[src/rtl/mips_multicycle_ctrl.sv]
// Multicycle MIPS main control FSM.
// Sequences datapath strobes, handles memory ready, counts retired instructions.
module mips_multicycle_ctrl #(
  parameter int CNT_W = 32
) (
  input  logic             clk,
  input  logic             rst_n,
  input  logic [5:0]       opcode,
  input  logic             mem_ready,
  output logic             mem_rd,
  output logic             MemWrite,
  output logic             IorD,
  output logic             IRWrite,
  output logic             PCWrite,
  output logic             Branch,
  output logic [1:0]       PCSrc,
  output logic             ALUSrcA,
  output logic [1:0]       ALUSrcB,
  output logic [1:0]       ALUOp,
  output logic             RegDst,
  output logic             MemtoReg,
  output logic             RegWrite,
  output logic             illegal_op,
  output logic [3:0]       state,
  output logic [CNT_W-1:0] retired
);

  localparam logic [3:0] FETCH   = 4'd0;
  localparam logic [3:0] DECODE  = 4'd1;
  localparam logic [3:0] MEMADR  = 4'd2;
  localparam logic [3:0] MEMRD   = 4'd3;
  localparam logic [3:0] MEMWB   = 4'd4;
  localparam logic [3:0] MEMWR   = 4'd5;
  localparam logic [3:0] RTYPEEX = 4'd6;
  localparam logic [3:0] RTYPEWB = 4'd7;
  localparam logic [3:0] BEQEX   = 4'd8;
  localparam logic [3:0] ADDIEX  = 4'd9;
  localparam logic [3:0] ADDIWB  = 4'd10;
  localparam logic [3:0] JEX     = 4'd11;

  localparam logic [5:0] OP_LW   = 6'b100011;
  localparam logic [5:0] OP_SW   = 6'b101011;
  localparam logic [5:0] OP_R    = 6'b000000;
  localparam logic [5:0] OP_BEQ  = 6'b000100;
  localparam logic [5:0] OP_ADDI = 6'b001000;
  localparam logic [5:0] OP_J    = 6'b000010;

  logic [3:0]       st;
  logic [3:0]       nxt;
  logic             retire;
  logic             ill;
  logic [CNT_W-1:0] cnt;

  logic is_lw;
  logic is_mem;
  logic is_r;
  logic is_beq;
  logic is_addi;
  logic is_j;

  assign is_lw   = (opcode == OP_LW);
  assign is_mem  = is_lw | (opcode == OP_SW);
  assign is_r    = (opcode == OP_R);
  assign is_beq  = (opcode == OP_BEQ);
  assign is_addi = (opcode == OP_ADDI);
  assign is_j    = (opcode == OP_J);

  always_comb begin
    nxt    = st;
    retire = 1'b0;
    ill    = 1'b0;
    unique case (st)
      FETCH: begin
        if (mem_ready) nxt = DECODE;
      end
      DECODE: begin
        unique case (1'b1)
          is_mem:  nxt = MEMADR;
          is_r:    nxt = RTYPEEX;
          is_beq:  nxt = BEQEX;
          is_addi: nxt = ADDIEX;
          is_j:    nxt = JEX;
          default: begin
            nxt = FETCH;
            ill = 1'b1;
          end
        endcase
      end
      MEMADR:  nxt = is_lw ? MEMRD : MEMWR;
      MEMRD: begin
        if (mem_ready) nxt = MEMWB;
      end
      MEMWR: begin
        if (mem_ready) begin
          nxt    = FETCH;
          retire = 1'b1;
        end
      end
      RTYPEEX: nxt = RTYPEWB;
      ADDIEX:  nxt = ADDIWB;
      MEMWB, RTYPEWB, BEQEX, ADDIWB, JEX: begin
        nxt    = FETCH;
        retire = 1'b1;
      end
      default: nxt = FETCH;
    endcase
  end

  always_ff @(posedge clk or negedge rst_n) begin
    if (!rst_n) begin
      st  <= FETCH;
      cnt <= '0;
    end else begin
      st <= nxt;
      if (retire) cnt <= cnt + 1'b1;
    end
  end

  logic       mrd_d;
  logic       mw_d;
  logic       irw_d;
  logic       pcw_d;
  logic       br_d;
  logic       rw_d;

  always_comb begin
    mrd_d    = 1'b0;
    mw_d     = 1'b0;
    irw_d    = 1'b0;
    pcw_d    = 1'b0;
    br_d     = 1'b0;
    rw_d     = 1'b0;
    IorD     = 1'b0;
    PCSrc    = 2'b00;
    ALUSrcA  = 1'b0;
    ALUSrcB  = 2'b00;
    ALUOp    = 2'b00;
    RegDst   = 1'b0;
    MemtoReg = 1'b0;
    unique case (st)
      FETCH: begin
        mrd_d   = 1'b1;
        ALUSrcB = 2'b01;
        irw_d   = mem_ready;
        pcw_d   = mem_ready;
      end
      DECODE:  ALUSrcB = 2'b11;
      MEMADR: begin
        ALUSrcA = 1'b1;
        ALUSrcB = 2'b10;
      end
      MEMRD: begin
        mrd_d = 1'b1;
        IorD  = 1'b1;
      end
      MEMWB: begin
        MemtoReg = 1'b1;
        rw_d     = 1'b1;
      end
      MEMWR: begin
        IorD = 1'b1;
        mw_d = 1'b1;
      end
      RTYPEEX: begin
        ALUSrcA = 1'b1;
        ALUOp   = 2'b10;
      end
      RTYPEWB: begin
        RegDst = 1'b1;
        rw_d   = 1'b1;
      end
      BEQEX: begin
        ALUSrcA = 1'b1;
        ALUOp   = 2'b01;
        PCSrc   = 2'b01;
        br_d    = 1'b1;
      end
      ADDIEX: begin
        ALUSrcA = 1'b1;
        ALUSrcB = 2'b10;
      end
      ADDIWB:  rw_d = 1'b1;
      JEX: begin
        PCSrc = 2'b10;
        pcw_d = 1'b1;
      end
      default: ;
    endcase
  end

  // reset is asynchronous, so strobes are gated combinationally too
  assign mem_rd     = rst_n & mrd_d;
  assign MemWrite   = rst_n & mw_d;
  assign IRWrite    = rst_n & irw_d;
  assign PCWrite    = rst_n & pcw_d;
  assign Branch     = rst_n & br_d;
  assign RegWrite   = rst_n & rw_d;
  assign illegal_op = rst_n & ill;
  assign state      = st;
  assign retired    = cnt;

endmodule

[config.mk]
export PLATFORM = ihp-sg13g2
export DESIGN_NAME = mips_multicycle_ctrl
export DESIGN_NICKNAME = d
export VERILOG_FILES = /design/src/rtl/mips_multicycle_ctrl.sv
export SDC_FILE = /design/constraint.sdc
export NUM_CORES = 1
export LEC_CHECK = 0
export BUFFER_PORTS_ARGS = -buffer_cell sg13g2_buf_2
export CORE_MARGIN = 20
export CORE_UTILIZATION = 56
export CTS_CLUSTER_SIZE = 8
export DETAILED_ROUTE_END_ITERATION = 7
export GPL_TIMING_DRIVEN = 0
export PLACE_DENSITY_LB_ADDON = 0.12
export SLEW_MARGIN = 30
export SYNTH_ARGS = -nofsm -noshare
export SYNTH_HDL_FRONTEND = slang
export SYNTH_SLANG_ARGS = --single-unit
[constraint.sdc]
create_clock -name clk -period 1.84 [get_ports clk]
set_input_delay 0.184 -clock clk [delete_from_list [all_inputs] [get_ports clk]]
set_output_delay 0.184 -clock clk [all_outputs]
set_load 0.05 [all_outputs]
**After elaboration in Yosys (flattened, before gate mapping)**

Cells that the tools add are included.

- Register bits: 36
- Latch bits: 0
- Memory bits (writable): 0
- Memory bits (read-only): 0
- Memories kept: 0

- Add/subtract/negate cells: 1
- $mul: 0
- Divide/modulo/power cells: 0
- Order comparisons: 0
- Equality and inequality tests: 19
- Shift-type cells: 0
- Mux-type cells: 23
- Bitwise gates (word level): 8
- Reduce and logical (&&, ||, !) cells: 10

Operators with widths:

| cell | number |
|---|---|
| $add 32x1->32 const B | 1 |
| $pmux 4 s7 | 1 |
| $pmux 4 s5 | 1 |
| $eq 4x3->1 const B | 4 |
| $eq 4x4->1 const B | 4 |
| $eq 6x6->1 const B | 2 |
| $mux 1 | 12 |
| $mux 4 | 3 |
| $reduce_or 5->1 | 2 |
| $eq 4x2->1 const B | 2 |
| $pmux 2 s2 | 2 |
| $and 1x1->1 | 7 |
| $eq 6x2->1 const B | 1 |
| $eq 6x3->1 const B | 1 |
| $eq 6x4->1 const B | 1 |
| $logic_not 6->1 | 1 |
| $ne 2x2->1 const B | 3 |
| $pmux 2 s3 | 1 |
| $reduce_or 2->1 | 3 |
| $eq 4x1->1 const B | 1 |
| $logic_not 4->1 | 1 |
| $pmux 1 s2 | 2 |
| $reduce_or 4->1 | 1 |
| $mux 3 | 1 |
| 3 further kinds | 3 |

**Logic depth before layout (Yosys ltp)**

Gate-level depths: netlist of the first run.

- Depth in word-level cells: 6
- Gate-level depth with buffers: 6

**Least setup slack after synthesis of the first run**

OpenSTA, ideal clock, no wires.

- Path kind: register -> output
- From: register st[2] (netlist: state[2])
- To: output Branch
- Arrival time: 1.570 ns
- Data required time: 1.656 ns
- Path slack: 0.086 ns
- Stages on the path, launching flop included: 6
- Buffers on the path: 1
- Cell sequence: dfrbpq_1 -> buf_1 -> inv_1 -> nand2_1 -> nor3_1 -> and2_1

- Cells in the longest elaborated chain, start to end: 3

Ends and longest elaborated chain:

| what | line | text |
|---|---|---|
| start: declaration | 48 | `logic [3:0] st;` |
| start signal: assignment | 114 | `st <= nxt;` |
| $eq 4x4->1 | 140 | `unique case (st)` |
| $mux 1 | 140 |  |
| $and 1x1->1 | 196 | `assign Branch = rst_n & br_d;` |
| end: declaration | 15 | `output logic Branch,` |

No other way between the ends.

**Worst setup path in the final report of the first run**

- From: register st[3] (netlist: state[3])
- To: register cnt[8] (netlist: retired[8])

- Cells in the longest elaborated chain, start to end: 3

Ends and longest elaborated chain:

| what | line | text |
|---|---|---|
| $eq 4x4->1 / $eq 4x3->1 (equally long branches) | 72 | `unique case (st)` |
| $reduce_or 5->1 | 72 |  |
| $pmux 1 s2 (*) | 72 |  |
| end signal: assignment | 115 | `if (retire) cnt <= cnt + 1'b1;` |
| end: declaration | 52 | `logic [CNT_W-1:0] cnt;` |

Mark *: on every way between the ends. The rest lies on a longest branch, timed or not.
A chain may end at the register's enable or synchronous reset.

==> results.toml, run 1 <==
[timing]
rsz0062_at_grt = "no"
hold_violations = 0
report.final.slew_viol_count = 0
relSlewSlack = 0.815
tns_ns = 0
drv_fanout = 0
period_share = 0.877
worst_pin_slew_ns = 0.465
min_period_ns = 1.61
setup_viol = 0
fmax_mhz = 619
setup_slack_ns = 0.226
clock_skew_ns = 0.00461

[clock_tree]
cts_root_buffer = "buf_4"
h-tree-depth = 3
clk_pin_slew_ns = 0.04
cts_buffers = 9
clockBufferDepth = 2
cts_resized = 0
clock_latency_ns = 0.22
cts_setup_buffers = 0
ctsHoldBuffers = 0
cts_sinks = 36
tritoncts = "done"

[hold_path]
min_from = "opcode[4]"
hold_class = "in2reg"

[place]
pre_cts_slack_ns = 0.218
place.gp.congestion = 0.566
io_buffers = 61
hpwl_mm = 5.38

[global_routing]
busiest_layer = "Metal2"
antenna_found_initial = 0
grt_pass1_wl_mm = 10.4
global_route.usage.metal4 = 0
metal3_usage = 0.111
grt_overflow = 0
grt_max_degree = 9
grt_use_metal2 = 0.171
grt_pass1_vias = 1631
grt_usage = 0.0687

[worst_setup_path]
critPathKind = "reg2reg"
critPathLaunchType = "flip-flop"
arrival_ns = 1.71
path_cells = "buf_8 > buf_1 > nor2b_1 > a21oi_2 > nor4_1 > nand4_1 > xnor2_1"
slowest_delay_ns = 0.43
cp_num_buf_inv = 2
crit_path_end_kind = "flip-flop"
cp_top_family = "simple AND/OR/NAND/NOR gates"
crit_fanout = 8
cp_data_required_time_ns = 1.94
crit_path_start = "state[3]"
crit_slowest_cell = "nor4_1"
r2r-start = "state[3]"

[die]
die-height_um = 119
pin_count = 62
die_w_um = 119
initial_utilization = 0.583
core-area_sq_mm = 0.00591
tap-cell-count = 0
dieArea_sq_mm = 0.0140
num_rows = 20

[synthesis]
synth_warnings = 1
synthDistinctLibCells = 29
synth.avg_cell_area_sq_um = 17.8
ys_seq_area_frac = 0.511
ys_ff_latch = 36
synth_area_sq_mm = 0.00345
netlist_instances = 194
netlist.area_leader.share = 0.511
synth_top_area_cell = "dfrbpq_1"
synthTopCellsByArea = "dfrbpq_1 (51%), xnor2_1 (11%), nand3_1 (4.2%)"
synth_nets = 203

[routing]
wl_per_cell_um = 24.3
dr.pass1.iters = 4
vias = 1594
drtAntennaViolNets = 0
finalWirelength_mm = 6.75
drtIter0Drc = 72
vias_per_cell = 5.73
drc = 0

[layout]
final_core_util = 0.715
nFillCells = 278
final_cell_mix = "buf_2 (61), dfrbpq_1 (36), xnor2_1 (27)"
nNetsFinal = 285
multi_input_area_sq_mm = 0.00159
regArea_sq_mm = 0.00176
drive_gt1_frac = 0.270
area_growth_pct = 22.6
antennaDiodeCount = 0
final_common_cell = "buf_2"

[flow_run]
maxCapViolCount = 0

[power]
powerDensity_mw_per_mm2 = 522
ir_drop_mv = 7.40
power.leakage_nw = 132

[outcome]
outcome = "complete, no violations"
worst min-delay path, delay by kind of cell:
kind	cells	cell delay, ns
AOI/OAI and AO/OA	1	0.06
buffers and inverters	1	0.06
and+or+nand+nor	1	0.10
worst paths after layout:
| kind | endpoint | slack [ns] | depth (start not counted) |
|---|---|---|---|
| worst max-delay path | retired[8] | 0.23 | 7 |
| worst max register to register | retired[8] | 0.23 | 7 |
| worst min-delay path | state[3] | 0.21 | 3 |
| worst min register to register | retired[14] | 0.29 | 1 |
| min in group asynchronous | state[0] | 0.28 | 2 |
| max in group asynchronous | retired[8] | 1.14 | 3 |
per-layer routing:
layer | part of all wire | up-vias | routed length, um
Metal1 | - | 869 | -
Metal2 | 0.52 | 700 | 3540
Metal3 | 0.45 | 25 | 3070
Metal4 | 0.021 | 0 | 142
Metal5 | 0 | - | 0
state kept, by name, summed over array words and instances, names as in the netlist:
signal	count
retired	32
state	4
stage by stage:
step	hold WS (ns)	instance area (sq um)	std cells	total power, mW
floorplan	0.281	3450	194	1.67
detailed placement	0.282	4080	265	1.86
finish	0.215	4230	278	2.21
global placement	0.270	4000	255	1.85
global route	0.215	4230	278	2.29
CTS	0.206	4230	278	2.22
report_power, final:
part | switching (mW) | total [mW] | internal [mW]
combinational | 0.437 | 0.635 | 0.198
clock | 0.173 | 0.358 | 0.185
sequential | 0.0538 | 1.21 | 1.16
total | 0.664 | 2.21 | 1.54
cell usage after synthesis, drive strengths merged:
cell type   n
nor4        3
nor2       12
and3        3
or4         1
buf         5
a21o        2
nor2b       3
or2         1
xnor2      27
mux2        1
nand3      16
nand2b      5
o21ai      12
a22oi       1
or3         1
a21oi       6
nand2      15
xor2        7
dfrbpq     36
and4        5
a221oi      1
nand4       9
nor3       11
and2        5
inv         6
final cells by class:
cell class,count,share of cell area
Clock inverter,4,0.00515
Buffer,5,0.0163
Multi-Input combinational cell,147,0.375
Sequential cell,36,0.417
Timing Repair Buffer,71,0.148
Inverter,6,0.00772
Clock buffer,9,0.0309
kinds of logic (layout without fill, tap and decap cells):
logic type,count (synthesis),count (layout),share of synthesized area
and+or+nand+nor,90,90,0.248
DFF,36,36,0.511
xor gates and xnor gates,34,34,0.143
AOI/OAI and AO/OA,22,22,0.0636
buffers and inverters,11,95,0.0294
muxes,1,1,0.00526
Note: power is estimated with default switching activity, not from simulation.
==> inputs of run 2 (changes only) <==
--- a/config.mk
+++ b/config.mk
@@ -6,11 +6,14 @@
 export NUM_CORES = 1
 export LEC_CHECK = 0
 export BUFFER_PORTS_ARGS = -buffer_cell sg13g2_buf_2
+export CELL_PAD_IN_SITES_DETAIL_PLACEMENT = 1
+export CELL_PAD_IN_SITES_GLOBAL_PLACEMENT = 2
 export CORE_MARGIN = 20
-export CORE_UTILIZATION = 56
+export CORE_UTILIZATION = 37
 export CTS_CLUSTER_SIZE = 8
 export DETAILED_ROUTE_END_ITERATION = 7
 export GPL_TIMING_DRIVEN = 0
+export HOLD_SLACK_MARGIN = 0.02
 export PLACE_DENSITY_LB_ADDON = 0.12
 export SLEW_MARGIN = 30
 export SYNTH_ARGS = -nofsm -noshare
==> run 2 against run 1 <==
Compared with the run above: total power rose by 0.99%; sequential share of layout area did not move; global-route usage fell by 1.0 points; cell count did not move; critical endpoint is now PCWrite.
==> results.toml, run 2 (synthesis gave the netlist of run 1 again) <==
[hold_path]
hold_class = "in2async"

[layout]
nNetsFinal = 285
final_common_cell = "buf_2"
largest_reg_flops = 32
area_growth_pct = 22.6
antennaDiodeCount = 0
final_cell_mix = "buf_2 (61), dfrbpq_1 (36), xnor2_1 (27)"
drive_gt1_frac = 0.270

[clock_tree]
tritoncts = "done"
cts_resized = 0
clock_latency_ns = 0.22
cts_sinks = 36
clockBufferDepth = 2
clk_pin_slew_ns = 0.04
ctsHoldBuffers = 0
cts_buffers = 9
cts_setup_buffers = 0
h-tree-depth = 3
cts_root_buffer = "buf_4"

[routing]
vias = 1578
vias_per_cell = 5.68
dr.pass1.iters = 4
finalWirelength_mm = 7.68
drtAntennaViolNets = 0
wl_per_cell_um = 27.6
drtIter0Drc = 31
drc = 0

[place]
io_buffers = 61
place.gp.congestion = 0.555
hpwl_mm = 6.19

[timing]
worst_pin_slew_ns = 0.474
drv_fanout = 0
clock_skew_ns = 0.00266
tns_ns = 0
fmax_mhz = 588
relSlewSlack = 0.811
hold_violations = 0
rsz0062_at_grt = "no"
min_period_ns = 1.70
setup_viol = 0
period_share = 0.925
report.final.slew_viol_count = 0

[worst_setup_path]
rr_endpoint = "retired[11]"
r2r_slack_ns = 0.20
critPathLaunchType = "input port"
critPathKind = "in2out"
r2r_cells = 7
crit_fanout = 8
arrival_ns = 1.52
r2r-start = "state[0]"
cp_data_required_time_ns = 1.66
crit_path_end_kind = "output port"

[power]
power.leakage_nw = 278
powerDensity_mw_per_mm2 = 527
ir_drop_mv = 11.4
report.power.total_mw = 2.23

[die]
core-area_sq_mm = 0.00871
initial_utilization = 0.396
pin_count = 62
tap-cell-count = 0
die-height_um = 137
num_rows = 24
die_w_um = 137
dieArea_sq_mm = 0.0187

[global_routing]
antenna_found_initial = 0
grt_max_degree = 9
grt_pass1_vias = 1810
grt_pass1_wl_mm = 11.7
grt_usage = 0.0584
grt_overflow = 0

[flow_run]
maxCapViolCount = 0

[outcome]
outcome = "complete, no violations"
==> run 2: cell counts in the layout (fill, tap and decap cells not counted) <==
No cell type changed its count.
==> run 2: worst max-delay path by stage <==
stage / startpoint / to / depth (start not counted)
2_1_floorplan: state[2] / Branch / 5
3_3_place_gp: rst_n / PCWrite / 6
3_5_place_dp: rst_n / PCWrite / 8
4_1_cts: rst_n / PCWrite / 8
5_1_grt: state[0] / retired[11] / 7
6_report: rst_n / PCWrite / 8
==> run 2: worst max-delay path: stages <==
cell	delay [ns]
buf_2	0.08
buf_1	0.22
buf_1	0.25
inv_1	0.11
nor3_1	0.22
and4_1	0.23
a21o_1	0.08
buf_2	0.15
==> run 2: layout make-up <==
type,instances,area (sq um)
sequential,36,1760
buffer,5,68.9
clock buffer,9,131
inverter,6,32.7
multi-input combinational,147,1590
fill,601,4480
timing repair buffer,71,626
clock inverter,4,21.8
==> run 2: stage by stage <==
| stage | setup slack [ns] | utilization | instance area, sq um | hold WS, ns | std cells |
|---|---|---|---|---|---|
| after floorplan | 0.0856 | - | 3450 | 0.281 | 194 |
| after global placement | 0.153 | 0.460 | 4000 | 0.271 | 255 |
| after detailed placement | 0.122 | 0.468 | 4080 | 0.286 | 265 |
| after CTS | 0.123 | 0.486 | 4230 | 0.143 | 278 |
| after global routing | 0.0216 | 0.486 | 4230 | 0.128 | 278 |
| final | 0.139 | 0.486 | 4230 | 0.143 | 278 |
==> run 2: power by group <==
group	switching (mW)	internal, mW
logic	0.446	0.198
clock network	0.183	0.185
registers	0.0562	1.16
==> run 2: layer usage <==
metal   GRT usage  vias up  routed length, um
Metal1          -      868                  -
Metal2      0.140      706               4080
Metal3     0.0981        4               3560
Metal4          0        0                 44
Metal5          0        -                  0
==> inputs of run 3 (changes only) <==
--- a/config.mk
+++ b/config.mk
@@ -5,11 +5,12 @@
 export SDC_FILE = /design/constraint.sdc
 export NUM_CORES = 1
 export LEC_CHECK = 0
+export ABC_AREA = 1
 export BUFFER_PORTS_ARGS = -buffer_cell sg13g2_buf_2
 export CELL_PAD_IN_SITES_DETAIL_PLACEMENT = 1
 export CELL_PAD_IN_SITES_GLOBAL_PLACEMENT = 2
 export CORE_MARGIN = 20
-export CORE_UTILIZATION = 37
+export CORE_UTILIZATION = 35
 export CTS_CLUSTER_SIZE = 8
 export DETAILED_ROUTE_END_ITERATION = 7
 export GPL_TIMING_DRIVEN = 0
==> run 3 against run 2 <==
Compared with the run above: flip-flop and latch count stayed put; non-clock buffer count is 4 lower; via count is 15% higher; fmax is 6.9% higher; worst hold slack better by 0.12 ns; sequential power is 4% higher; wire length is 5.9% higher; clock power is 2% higher; largest cell class is now multi-input combinational cells.
==> results.toml, run 3 <==
[timing]
fin_hold_ws_ns = 0.262
min_period_ns = 1.59
tns_ns = 0
rsz0062_at_grt = "no"
report.final.slew_viol_count = 0
period_share = 0.865
hold_violations = 0
fmax_mhz = 628
worst_pin_slew_ns = 0.361
setup_viol = 0
drv_fanout = 0
relSlewSlack = 0.856
clock_skew_ns = 0.00537

[power]
ir_drop_mv = 3.39
report.power.total_mw = 2.40
powerDensity_mw_per_mm2 = 527
power.leakage_nw = 341

[clock_tree]
cts_root_buffer = "buf_4"
cts_resized = 0
cts_buffers = 9
cts_sinks = 36
clock_latency_ns = 0.22
cts_setup_buffers = 0
clockBufferDepth = 2
tritoncts = "done"
ctsHoldBuffers = 0
h-tree-depth = 3
clk_pin_slew_ns = 0.04

[worst_setup_path]
crit_path_end_kind = "flip-flop"
cp_data_required_time_ns = 1.95
arrival_ns = 1.70
crit_fanout = 6
critPathLaunchType = "flip-flop"
critPathKind = "reg2reg"

[die]
die-height_um = 144
initial_utilization = 0.372
dieArea_sq_mm = 0.0208
core-area_sq_mm = 0.0102
tap-cell-count = 0
num_rows = 26
pin_count = 62
die_w_um = 144

[global_routing]
grt_pass1_vias = 1996
grt_pass1_wl_mm = 12.8
grt_usage = 0.0549
antenna_found_initial = 0
grt_overflow = 0
grt_max_degree = 9

[synthesis]
synth_warnings = 1
synth-main-ff-cell = "dfrbpq_1"
synth_comb_area_leader = "simple AND/OR/NAND/NOR gates"
ys_seq_area_frac = 0.465
synthTopCellsByArea = "dfrbpq_1 (47%), nand2_1 (10%), xnor2_1 (6.9%)"
synth_nets = 272
synth_xor_area_frac = 0.0919
netlist_instances = 263
synth_top_area_cell = "dfrbpq_1"
ys_ff_latch = 36
synth_area_sq_mm = 0.00379
synthMostInstantiatedCell = "nand2_1"
synthTopCellsByCount = "nand2_1 (54), dfrbpq_1 (36), inv_1 (31), nor2_1 (21), xnor2_1 (18)"
post_synth_and_or_nand_nor_area_fraction = 0.327
synth-compound-area-share = 0.0488
netlist.area_leader.share = 0.465
synth_mux_area_frac = 0
synth.avg_cell_area_sq_um = 14.4
synthDistinctLibCells = 23

[hold_path]
hold_class = "in2reg"

[routing]
finalWirelength_mm = 8.14
dr.pass1.iters = 4
drc = 0
drtAntennaViolNets = 0
vias_per_cell = 5.28
vias = 1820
wl_per_cell_um = 23.6
drtIter0Drc = 73

[flow_run]
maxCapViolCount = 0

[layout]
largest_reg_flops = 32
nNetsFinal = 352
antennaDiodeCount = 0
final_common_cell = "buf_2"
final_cell_mix = "buf_2 (61), nand2_1 (54), dfrbpq_1 (36)"
drive_gt1_frac = 0.278
nFillCells = 757
area_growth_pct = 20.2

[place]
io_buffers = 61
place.gp.congestion = 0.516
hpwl_mm = 6.59

[outcome]
outcome = "complete, no violations"
==> run 3: area by class of cell <==
cell class | count | area, sq um | area share
clock inverter | 4 | 21.8 | 0.00478
clock buffer | 9 | 131 | 0.0287
buffer | 3 | 21.8 | 0.00478
timing repair buffer | 69 | 611 | 0.134
multi-input combinational | 185 | 1770 | 0.390
sequential | 36 | 1760 | 0.387
inverter | 39 | 230 | 0.0506
==> run 3: final timing paths <==
| kind | from | to | slack (ns) | cells past startpoint |
|---|---|---|---|---|
| min in group asynchronous | rst_n | retired[29] | 0.33 | 2 |
| worst min register to register | retired[31] | retired[31] | 0.29 | 1 |
| worst min-delay path | opcode[2] | state[3] | 0.26 | 5 |
| max in group asynchronous | rst_n | retired[13] | 1.20 | 3 |
| worst max-delay path | state[2] | retired[14] | 0.25 | 12 |
| worst max register to register | state[2] | retired[14] | 0.25 | 12 |
==> run 3: where the power goes <==
| part | internal (mW) | switching, mW | total, mW |
|---|---|---|---|
| Combinational | 0.208 | 0.555 | 0.763 |
| Clock | 0.186 | 0.192 | 0.378 |
| Sequential | 1.18 | 0.0818 | 1.26 |
==> run 3: cells by family after synthesis <==
group	Yosys count
flip-flops	36
AND/OR/NAND/NOR	141
XOR/XNOR	24
buffers and inverters	42
AO/OA/AOI/OAI	20
==> run 3: critical path, stage by stage, from the launching register on <==
cell      delay, ns
dfrbpq_1       0.26
inv_2          0.06
nor2_2         0.09
nand2_1        0.08
nand2_1        0.06
nor2b_1        0.05
nand2_2        0.08
nand3_1        0.18
nor3_2         0.16
nand3_1        0.16
nor3_2         0.15
nand3_1        0.10
nand2_1        0.05
==> run 3: routing by layer <==
| layer | share of wire | vias to the layer above | track usage | wire (um) |
|---|---|---|---|---|
| Metal4 | 0.0060 | 0 | 0 | 49 |
| Metal2 | 0.54 | 786 | 0.135 | 4410 |
| Metal1 | - | 1024 | - | - |
| Metal3 | 0.45 | 10 | 0.0898 | 3680 |
| Metal5 | 0 | - | 0 | 0 |
==> run 3: stage by stage <==
stage                      util  area (sq um)  cells  worst slack [ns]
after floorplan               -          3790    263             0.172
after global placement    0.426          4340    324             0.231
after detailed placement  0.432          4400    332             0.235
after CTS                 0.447          4550    345             0.210
after global routing      0.447          4550    345            0.0504
final                     0.447          4550    345             0.248
